## src/rtl/seq_detector_mealy_param.sv

```systemverilog
`default_nettype none
// ---------------------------------------------------------------------------
// seq_detector_mealy_param: runtime-loadable Mealy serial pattern detector
// Rev 1.0
// ---------------------------------------------------------------------------
module seq_detector_mealy_param #(
  parameter int               PAT_W   = 4,
  parameter logic [PAT_W-1:0] RST_PAT = 4'b1011,
  parameter int               CNT_W   = 8
) (
  input  logic                     clk,
  input  logic                     rstn,
  input  logic                     in,
  input  logic                     in_valid,
  input  logic                     overlap,
  input  logic                     load,
  input  logic [PAT_W-1:0]         pattern,
  output logic                     detected,
  output logic [$clog2(PAT_W):0]   prs_st,
  output logic [CNT_W-1:0]         det_count
);

  localparam int               FILL_W   = $clog2(PAT_W) + 1;
  localparam logic [FILL_W-1:0] FILL_MAX = FILL_W'(PAT_W - 1);

  logic [PAT_W-1:0]  pat_q,  pat_d;
  logic [PAT_W-2:0]  hist_q, hist_d;
  logic [FILL_W-1:0] fill_q, fill_d;
  logic [CNT_W-1:0]  cnt_q,  cnt_d;
  logic [PAT_W-2:0]  hist_shift;
  logic              match;

  // A 2-bit pattern keeps a single history bit, so there is nothing to shift through.
  if (PAT_W == 2) begin : g_hist_single
    assign hist_shift = in;
  end else begin : g_hist_shift
    assign hist_shift = {hist_q[PAT_W-3:0], in};
  end

  always_comb begin
    match  = in_valid & ~load & (fill_q == FILL_MAX) & ({hist_q, in} == pat_q);
    pat_d  = pat_q;
    hist_d = hist_q;
    fill_d = fill_q;
    cnt_d  = cnt_q;
    if (load) begin
      pat_d  = pattern;
      hist_d = '0;
      fill_d = '0;
      cnt_d  = '0;
    end else if (in_valid) begin
      hist_d = hist_shift;
      fill_d = (fill_q == FILL_MAX) ? FILL_MAX : fill_q + 1'b1;
      // Non-overlapping mode restarts the fill; stale history is masked by fill.
      if (match && !overlap) begin
        fill_d = '0;
      end
      if (match && (cnt_q != {CNT_W{1'b1}})) begin
        cnt_d = cnt_q + 1'b1;
      end
    end
  end

  always_ff @(posedge clk or negedge rstn) begin
    if (!rstn) begin
      pat_q  <= RST_PAT;
      hist_q <= '0;
      fill_q <= '0;
      cnt_q  <= '0;
    end else begin
      pat_q  <= pat_d;
      hist_q <= hist_d;
      fill_q <= fill_d;
      cnt_q  <= cnt_d;
    end
  end

  assign detected  = match;
  assign prs_st    = fill_q;
  assign det_count = cnt_q;

endmodule
`default_nettype wire

```

## config.mk

```make
export PLATFORM = asap7
export DESIGN_NAME = seq_detector_mealy_param
export DESIGN_NICKNAME = d
export VERILOG_FILES = /design/src/rtl/seq_detector_mealy_param.sv
export SDC_FILE = /design/constraint.sdc
export NUM_CORES = 1
export LEC_CHECK = 0
export ABC_CLOCK_PERIOD_IN_PS = 525
export BUFFER_PORTS_ARGS = -buffer_cell BUFx2_ASAP7_75t_R
export CORE_ASPECT_RATIO = 0.75
export CORE_UTILIZATION = 40
export CORNER = TC
export DETAILED_ROUTE_END_ITERATION = 6
export GPL_TIMING_DRIVEN = 1
export PLACE_DENSITY = 0.61
export REMOVE_ABC_BUFFERS = 1
export SLEW_MARGIN = 25
export SYNTH_ARGS = -nofsm -noshare
export SYNTH_HDL_FRONTEND = slang
export SYNTH_SLANG_ARGS = --single-unit
```

## constraint.sdc

```tcl
# times in ps, capacitances in fF
create_clock -name clk -period 525 [get_ports clk]
set_input_delay 0 -clock clk [delete_from_list [all_inputs] [get_ports clk]]
set_output_delay 0 -clock clk [all_outputs]
set_load 10 [all_outputs]
```

==> reports/metrics.cfg, run 1 <==
[yosys]
syn_inst = 100
ys_seq_area_share_pct = 47.7
synth.most_common_cell = DFFASRHQNx1
synthFlopType = DFFASRHQNx1
ys_top_cells_by_area = DFFASRHQNx1 (48%), NOR2x1 (5.5%), AO21x1 (4.9%)
async_reset_ff_share_pct = 100
synth_common_cells = DFFASRHQNx1 (18), INVx1 (16), NOR2x1 (9)
syn_area_um2 = 14.3
syn_avg_cell_area_um2 = 0.143
ys_ff_latch = 18
synth_top_area_share_pct = 47.7
yosysTopAreaCell = DFFASRHQNx1
synthDistinctLibCells = 28
yosys_warnings = 1

[global_routing]
track_usage_pct = 5.81
grt_max_degree = 19
grt_overflow = 0
grt_pass1_vias = 1112
grt_pass1_wl_um = 468

[clock_network]
clockBufferDepth = 2
cts.sinks = 18
cts_setup_buffers = 0
cts_made_buffers = 3
path_clk_slew_ps = 31
htree_levels = 1
tritoncts = built
clock_latency_ps = 45
cts_root_buf = BUFx2

[floorplan]
die_w_um = 8.90
ios = 22
start_util_pct = 42.9
dieArea_um2 = 63.9
die_h_um = 7.18
num_rows = 18
core_um2 = 33.3

[finish]
insertedDiodeCount = 0
finalNetCount = 173
fillCellCount = 181
fin_cells = 198
synthToLayoutAreaGrowth_pct = 35.7
regArea_um2 = 6.82
drive_gt1_share_pct = 42.0
final_area_um2 = 19.4
multi_input_area_um2 = 6.44

[timing]
setup_tns_ps = 0
slew_headroom_pct = 73.6
rsz0062_at_grt = false
clock.fmax_ghz = 3.58
fin_skew_ps = 3.42
slew_viol_final = 0
period_needed_ps = 279
fin_crit_sh_pct = 53.2
worst_slew_pin_slew_ps = 84.3
setup_viol = 0
finalHoldViolations = 0

[placement]
place_inst = 171
place_hpwl_um = 202
io_buffer_count = 21
place_area_um2 = 17.3
gp_congestion = 0.481

[routing]
finalWirelength_um = 282
routedWlPerCell_um = 1.42
num_vias = 1145
drtAntennaViolNets = 0
drtIter0Drc = 28
routed_via_density = 5.78
drc = 0
firstDrtPassIters = 4

[worst_hold_path]
worstHoldPathType = in -> reg
hold_path_end = hist_q[0]
min_from = in
hold_depth = 3

[setup_path]
worstSetupPathType = reg -> reg
r2r_slack_ps = 246
cp-end-kind = flip-flop
reg2reg_to = det_count[1]
arrival_ps = 312
r2r-start = det_count[2]
crit_slowest_cell = DFFASRHQNx1
crit_buf_inv = 0
worstPathMaxFanout = 10
critPathMaxStageDelay_ps = 83
critPathRequiredTime_ps = 557
crit_chain = OR5x1, OR4x1, AND3x2, NOR2x1, AO221x2
r2r_cells = 5
crit_path_start_kind = flip-flop
cp_top_family = simple AND/OR/NAND/NOR gates

[pwr]
p_per_area_mw_per_mm2 = 3550
power.switching_fraction_pct = 31.8
power_frac_clock_pct = 36.2
p_sw_mw = 0.0220
seqPwrFrac_pct = 41.9
p_leak_nw = 13.4
power_frac_comb_pct = 21.9
p_int_mw = 0.0470
ir_drop_mv = 0.868

[run_status]
status = completed

[flow_run]
cap_violations = 0

-- sequential cells by signal, summed over array words and instances (netlist names) --
name	flops
det_count	8
pat_q	4
hist_q	3
prs_st	3
-- layout make-up --
| cell class | instances | area share, % |
|---|---|---|
| multi-input combinational | 62 | 33.2 |
| tie | 18 | 4.06 |
| tap | 36 | 5.41 |
| inverter | 16 | 3.61 |
| timing repair buffer | 44 | 16.5 |
| clock buffer | 4 | 2.03 |
| sequential | 18 | 35.2 |
-- per-stage QoR --
step	hold slack (ps)	setup slack (ps)	utilization [%]	total power, mW
finish	2.52	246	58.2	0.0689
global placement	14.4	251	52.0	0.0416
CTS	0.622	247	58.2	0.0694
floorplan	-26.7	258	-	0.0378
global route	0.126	238	58.2	0.0714
detailed placement	14.2	249	52.0	0.0417
-- per-layer routing --
layer	vias to the layer above	GRT usage (%)	wire (um)
M1	446	-	-
M2	619	12.8	112
M3	66	11.5	130
M4	14	2.47	26
M5	0	1.81	12
M6	0	0	0
M7	-	0	0
-- power groups by stage --
stage                     combinational, mW  clock, mW  sequential [mW]
after CTS                            0.0151     0.0254           0.0289
after detailed placement             0.0120          0           0.0298
after floorplan                     0.00820          0           0.0296
final                                0.0151     0.0249           0.0289
after global routing                 0.0159     0.0265           0.0290
after global placement               0.0119          0           0.0297
-- worst max-delay path by stage --
stage                  from            to  slack (ps)  depth (start not counted)
2_1_floorplan  det_count[2]  det_count[1]         258                          5
5_1_grt        det_count[0]  det_count[1]         238                          5
3_3_place_gp   det_count[0]  det_count[1]         251                          5
3_5_place_dp   det_count[0]  det_count[1]         249                          5
4_1_cts        det_count[0]  det_count[1]         247                          5
6_report       det_count[2]  det_count[1]         246                          5
-- worst reg2reg max path: cells and delay by family (launching register included) --
kind,cells,stage delay [ps]
AO/OA/AOI/OAI,1,33
flip-flops,1,83
AND/OR/NAND/NOR,4,151
-- layout by cell type, fill, tap and decap left out, types with 2 or more instances in the layout --
cell type,instances
OR4x1,2
OR3x1,2
NOR2x1,9
BUFx2,47
AO21x1,8
OA211x2,4
NAND2x1,6
AND3x1,6
DFFASRHQNx1,18
AND2x2,2
XNOR2x2,3
INVx1,16
AO32x1,2
AOI211x1,2
OA21x2,4
TIEHIx1,18
AOI21x1,2
-- kinds of logic (layout without fill, tap and decap cells) --
kind of cell,after synthesis,count (layout),synth area share [%]
simple gates,34,34,22.0
compound gates,24,24,18.6
buf+inv,19,64,6.93
flops,18,18,47.7
xor+xnor,4,4,4.49
other cells,1,18,0.306
-- timing repair --
action,CTS,global route
hold endpoints to repair,29,0
hold buffers,23,0
resized for setup,0,0
Note: power is estimated with default switching activity, not from simulation.
==> inputs of run 2 (changes only) <==
--- a/config.mk
+++ b/config.mk
@@ -5,14 +5,14 @@
 export SDC_FILE = /design/constraint.sdc
 export NUM_CORES = 1
 export LEC_CHECK = 0
-export ABC_CLOCK_PERIOD_IN_PS = 525
+export ABC_CLOCK_PERIOD_IN_PS = 252
 export BUFFER_PORTS_ARGS = -buffer_cell BUFx2_ASAP7_75t_R
 export CORE_ASPECT_RATIO = 0.75
 export CORE_UTILIZATION = 40
 export CORNER = TC
 export DETAILED_ROUTE_END_ITERATION = 6
 export GPL_TIMING_DRIVEN = 1
-export PLACE_DENSITY = 0.61
+export PLACE_DENSITY = 0.64
 export REMOVE_ABC_BUFFERS = 1
 export SLEW_MARGIN = 25
 export SYNTH_ARGS = -nofsm -noshare
==> constraint.sdc (replaced) <==
# times in ps, capacitances in fF
create_clock -name clk -period 252 [get_ports clk]
set_input_delay 0 -clock clk [delete_from_list [all_inputs] [get_ports clk]]
set_output_delay 0 -clock clk [all_outputs]
set_load 10 [all_outputs]
==> reports/metrics.cfg, run 2 (same netlist as run 1, synthesis figures left out) <==
[floorplan]
ios = 22
die_h_um = 7.18
start_util_pct = 42.9
num_rows = 18
dieArea_um2 = 63.9
core_um2 = 33.3
die_w_um = 8.90

[placement]
gp_congestion = 0.520
place_hpwl_um = 222
place_area_um2 = 19.0
io_buffer_count = 21

[timing]
period_needed_ps = 266
fin_skew_ps = 3.30
worst_slew_pin_slew_ps = 86.5
setup_slack_ps = -14.1
rsz0062_at_grt = true
slew_viol_final = 0
clock.fmax_ghz = 3.76
finalHoldViolations = 0
slew_headroom_pct = 73.0
setup_viol = 10
fin_crit_sh_pct = 106

[routing]
num_vias = 1254
routedWlPerCell_um = 1.42
drc = 0
routed_via_density = 5.89
firstDrtPassIters = 4
finalWirelength_um = 302
drtAntennaViolNets = 0
drtIter0Drc = 30

[flow_run]
cap_violations = 0

[finish]
final_util_pct = 63.6
largest_reg_flops = 8
regArea_um2 = 6.82
fillCellCount = 188
finalNetCount = 189
layout_common_cells = BUFx2 (40), BUFx3 (19), DFFASRHQNx1 (18), TIEHIx1 (18), INVx1 (15)
drive_gt1_share_pct = 48.6
multi_input_area_um2 = 6.68
insertedDiodeCount = 0
layout_commonest_cell = BUFx2
final_area_um2 = 21.2
synthToLayoutAreaGrowth_pct = 48.3

[worst_hold_path]
worstHoldPathType = in -> reg
hold_depth = 3

[setup_path]
worstSetupPathType = reg -> out
arrival_ps = 266
critPathRequiredTime_ps = 252
crit_path_start_kind = flip-flop
cp-end-kind = primary output
worstPathMaxFanout = 2
r2r_cells = 5

[global_routing]
m4_usage_pct = 2.67
grt_overflow = 0
grt_pass1_vias = 1202
track_usage_pct = 6.33
m2_usage_pct = 14.3
groute.layer.m3.usage_pct = 12.1
grt_busiest_layer = M2
grt_max_degree = 19
grt_pass1_wl_um = 509

[run_status]
status = finished, violations left
violations = negative setup slack

[pwr]
ir_drop_mv = 1.86
p_per_area_mw_per_mm2 = 6280
p_leak_nw = 17.4

[clock_network]
cts_made_buffers = 3
tritoncts = built
cts_root_buf = BUFx2
clockBufferDepth = 2
htree_levels = 1
cts.sinks = 18
path_clk_slew_ps = 30
clock_latency_ps = 44

-- run 2: cell types whose count changed in the layout (fill, tap and decap cells not counted), sizes merged --
cell	delta
BUF	+15
-- run 2: worst max-delay path, cell delays in order, from the launching register on --
cell and delay, ps:
DFFASRHQNx1 70, XNOR2x2 35, AND5x2 41, BUFx6f 19, NAND2x2 8, BUFx6f 19, INVx2 7, BUFx6f 21
-- run 2: per-stage QoR --
stage / TNS, ps / cells / worst slack [ps] / hold WS [ps] / total power [mW]
after detailed placement: -39.1 / 190 / -9.49 / 14.9 / 0.0921
after floorplan: -41.3 / 114 / -15.0 / -26.7 / 0.0787
after global placement: -26.9 / 190 / -7.05 / 14.8 / 0.0919
after CTS: -83.2 / 212 / -16.8 / 0.400 / 0.134
after global routing: -160 / 213 / -22.1 / 1.21 / 0.138
final: -94.9 / 213 / -14.1 / 2.25 / 0.133
-- run 2: area by class of cell --
type                    instances  area share, %
well taps                      36           4.95
inverters                      16           3.37
tie cells                      18           3.71
repair buffers                 60           23.3
multi-input cells              62           31.5
flip-flops and latches         18           32.2
clock buffers                   3           1.03
-- run 2: final timing paths --
kind	startpoint	endpoint	slack (ps)
max	pat_q[2]	detected	-14
min	in	hist_q[0]	2
max reg2reg	det_count[4]	det_count[1]	-12
min reg2reg	det_count[7]	det_count[7]	63
max in group asynchronous	rstn	pat_q[3]	194
min in group asynchronous	rstn	pat_q[2]	8
-- run 2: where the power goes --
group,switching (mW),total [mW],internal (mW),leakage [nW]
clock,0.0250,0.0375,0.0125,0.205
combinational,0.0180,0.0366,0.0187,14.5
sequential,0.00248,0.0591,0.0567,2.74
-- run 2: repair_timing --
action,in CTS,in global routing
resized for setup,9,0
hold buffers,17,0
setup buffers,2,1
pin swaps,3,3
endpoints found under the setup margin,9,10
endpoints found under the hold margin,29,0
-- run 2: metal layers --
layer	routed length (um)	vias to the layer above	share of wire (%)
M5	14	0	4.6
M4	30	14	9.9
M3	140	70	46
M1	-	477	-
M6	0	0	0
M2	117	693	39
M7	0	-	0
==> inputs of run 3 (changes only) <==
--- a/config.mk
+++ b/config.mk
@@ -8,11 +8,12 @@
 export ABC_CLOCK_PERIOD_IN_PS = 252
 export BUFFER_PORTS_ARGS = -buffer_cell BUFx2_ASAP7_75t_R
 export CORE_ASPECT_RATIO = 0.75
+export CORE_MARGIN = 1.5
 export CORE_UTILIZATION = 40
 export CORNER = TC
 export DETAILED_ROUTE_END_ITERATION = 6
 export GPL_TIMING_DRIVEN = 1
-export PLACE_DENSITY = 0.64
+export PLACE_DENSITY = 0.74
 export REMOVE_ABC_BUFFERS = 1
 export SLEW_MARGIN = 25
 export SYNTH_ARGS = -nofsm -noshare
==> reports/metrics.cfg, run 3 (same netlist as run 1, synthesis figures left out) <==
[run_status]
status = finished, violations left
violations = negative setup slack

[finish]
synthToLayoutAreaGrowth_pct = 51.8
layout_commonest_cell = BUFx2
fillCellCount = 175
finalNetCount = 196
layout_common_cells = BUFx2 (40), BUFx3 (28), DFFASRHQNx1 (18), TIEHIx1 (18), INVx1 (15)
insertedDiodeCount = 0
drive_gt1_share_pct = 50.0
largest_reg_flops = 8
final_area_um2 = 21.7

[timing]
worst_slew_pin_slew_ps = 84.5
slew_headroom_pct = 73.6
setup_tns_ps = -76.9
period_needed_ps = 269
finalHoldViolations = 0
setup_slack_ps = -16.6
fin_skew_ps = 4.12
setup_viol = 9
fin_crit_sh_pct = 107
rsz0062_at_grt = true
clock.fmax_ghz = 3.72
slew_viol_final = 0

[floorplan]
num_rows = 18
die_w_um = 9.90
die_h_um = 8.18
dieArea_um2 = 81.0
start_util_pct = 42.9
core_um2 = 33.3
ios = 22

[setup_path]
worstPathMaxFanout = 5
reg2reg_to = det_count[2]
crit_chain = OR5x1, OR4x1, AND3x4, BUFx3, AOI21x1, OA21x2
cp-end-kind = flip-flop
worstSetupPathType = reg -> reg
crit_slowest_cell = DFFASRHQNx1
r2r-start = det_count[3]
crit_path_start_kind = flip-flop
critPathRequiredTime_ps = 280
critPathMaxStageDelay_ps = 66
r2r_cells = 6
r2r_slack_ps = -17
arrival_ps = 297

[worst_hold_path]
hold_path_end = hist_q[0]
min_from = in
worstHoldPathType = in -> reg
hold_depth = 3

[routing]
drtAntennaViolNets = 0
m2_length_um = 113
wl_m3_um = 175
routed_via_density = 5.82
routedWlPerCell_um = 1.51
num_vias = 1280
finalWirelength_um = 333
drc = 0
drtIter0Drc = 33
firstDrtPassIters = 3
wl_m4_um = 28

[global_routing]
grt_max_degree = 19
grt_overflow = 0
grt_pass1_wl_um = 562
track_usage_pct = 5.27
grt_pass1_vias = 1245

[clock_network]
tritoncts = built
path_clk_slew_ps = 30
cts_root_buf = BUFx2
cts.sinks = 18
clock_latency_ps = 45
cts_made_buffers = 3
htree_levels = 1
clockBufferDepth = 2

[pwr]
ir_drop_mv = 1.59
p_leak_nw = 18.3
finalPower_mw = 0.133
p_per_area_mw_per_mm2 = 6120

[placement]
io_buffer_count = 21
place_hpwl_um = 238
place_area_um2 = 19.0
gp_congestion = 0.514

[flow_run]
cap_violations = 0

-- run 3: changes by cell type in the layout (fill, tap and decap cells not counted) --
cell     delta
NAND2x1     +1
AND3x4      +1
BUFx3       +9
NAND2x2     -1
BUFx6f      -3
-- run 3: stage by stage --
| step | worst slack (ps) | cells | util, % | hold slack (ps) |
|---|---|---|---|---|
| final | -16.6 | 220 | 65.1 | 3.25 |
| after floorplan | -15.0 | 114 | - | -26.7 |
| after detailed placement | -17.7 | 190 | 57.0 | 14.2 |
| after global routing | -19.5 | 220 | 65.1 | 0.288 |
| after CTS | -11.0 | 217 | 64.3 | 1.72 |
| after global placement | -14.6 | 190 | 57.0 | 13.8 |
-- run 3: final cells by class --
class / count / area [um2] / share of cell area (%)
repair buffers: 66 / 5.29 / 24.4
clock buffers: 3 / 0.219 / 1.01
well taps: 36 / 1.05 / 4.84
tie cells: 18 / 0.787 / 3.63
inverters: 16 / 0.714 / 3.29
multi-input cells: 63 / 6.82 / 31.4
flip-flops and latches: 18 / 6.82 / 31.4
-- run 3: timing repair --
item | CTS | global route
setup buffers | 6 | 3
hold endpoints to repair | 29 | 0
setup endpoints to repair | 7 | 11
hold buffers | 17 | 0
gates resized for setup | 6 | 0
pin swaps | 6 | 5
gates cloned | 1 | 0
-- run 3: worst max path at each step --
stage | from | to | slack, ps | depth (start not counted)
final | det_count[3] | det_count[2] | -17 | 6
after global routing | det_count[3] | det_count[2] | -20 | 6
after CTS | hist_q[2] | det_count[1] | -11 | 6
after detailed placement | det_count[3] | det_count[2] | -18 | 6
after global placement | det_count[3] | det_count[2] | -15 | 6
after floorplan | det_count[2] | det_count[1] | -15 | 5
-- run 3: report_power, final --
part           switching, mW  internal, mW
logic                 0.0182        0.0183
clock network         0.0246        0.0124
registers            0.00259        0.0567
total                 0.0454        0.0874
-- run 3: metal layers --
layer | up-vias | part of all wire (%) | global-route usage, %
M4 | 19 | 8.4 | 1.59
M2 | 687 | 34 | 10.9
M1 | 493 | - | -
M7 | - | 0 | 0
M6 | 0 | 0 | 0
M3 | 81 | 53 | 11.2
M5 | 0 | 4.5 | 1.93
-- run 3: worst max-delay path, delay by kind of cell, from the launching register on --
kind	cells	cell delay (ps)
simple gates	3	132
buf+inv	1	20
flops	1	66
compound gates	2	32
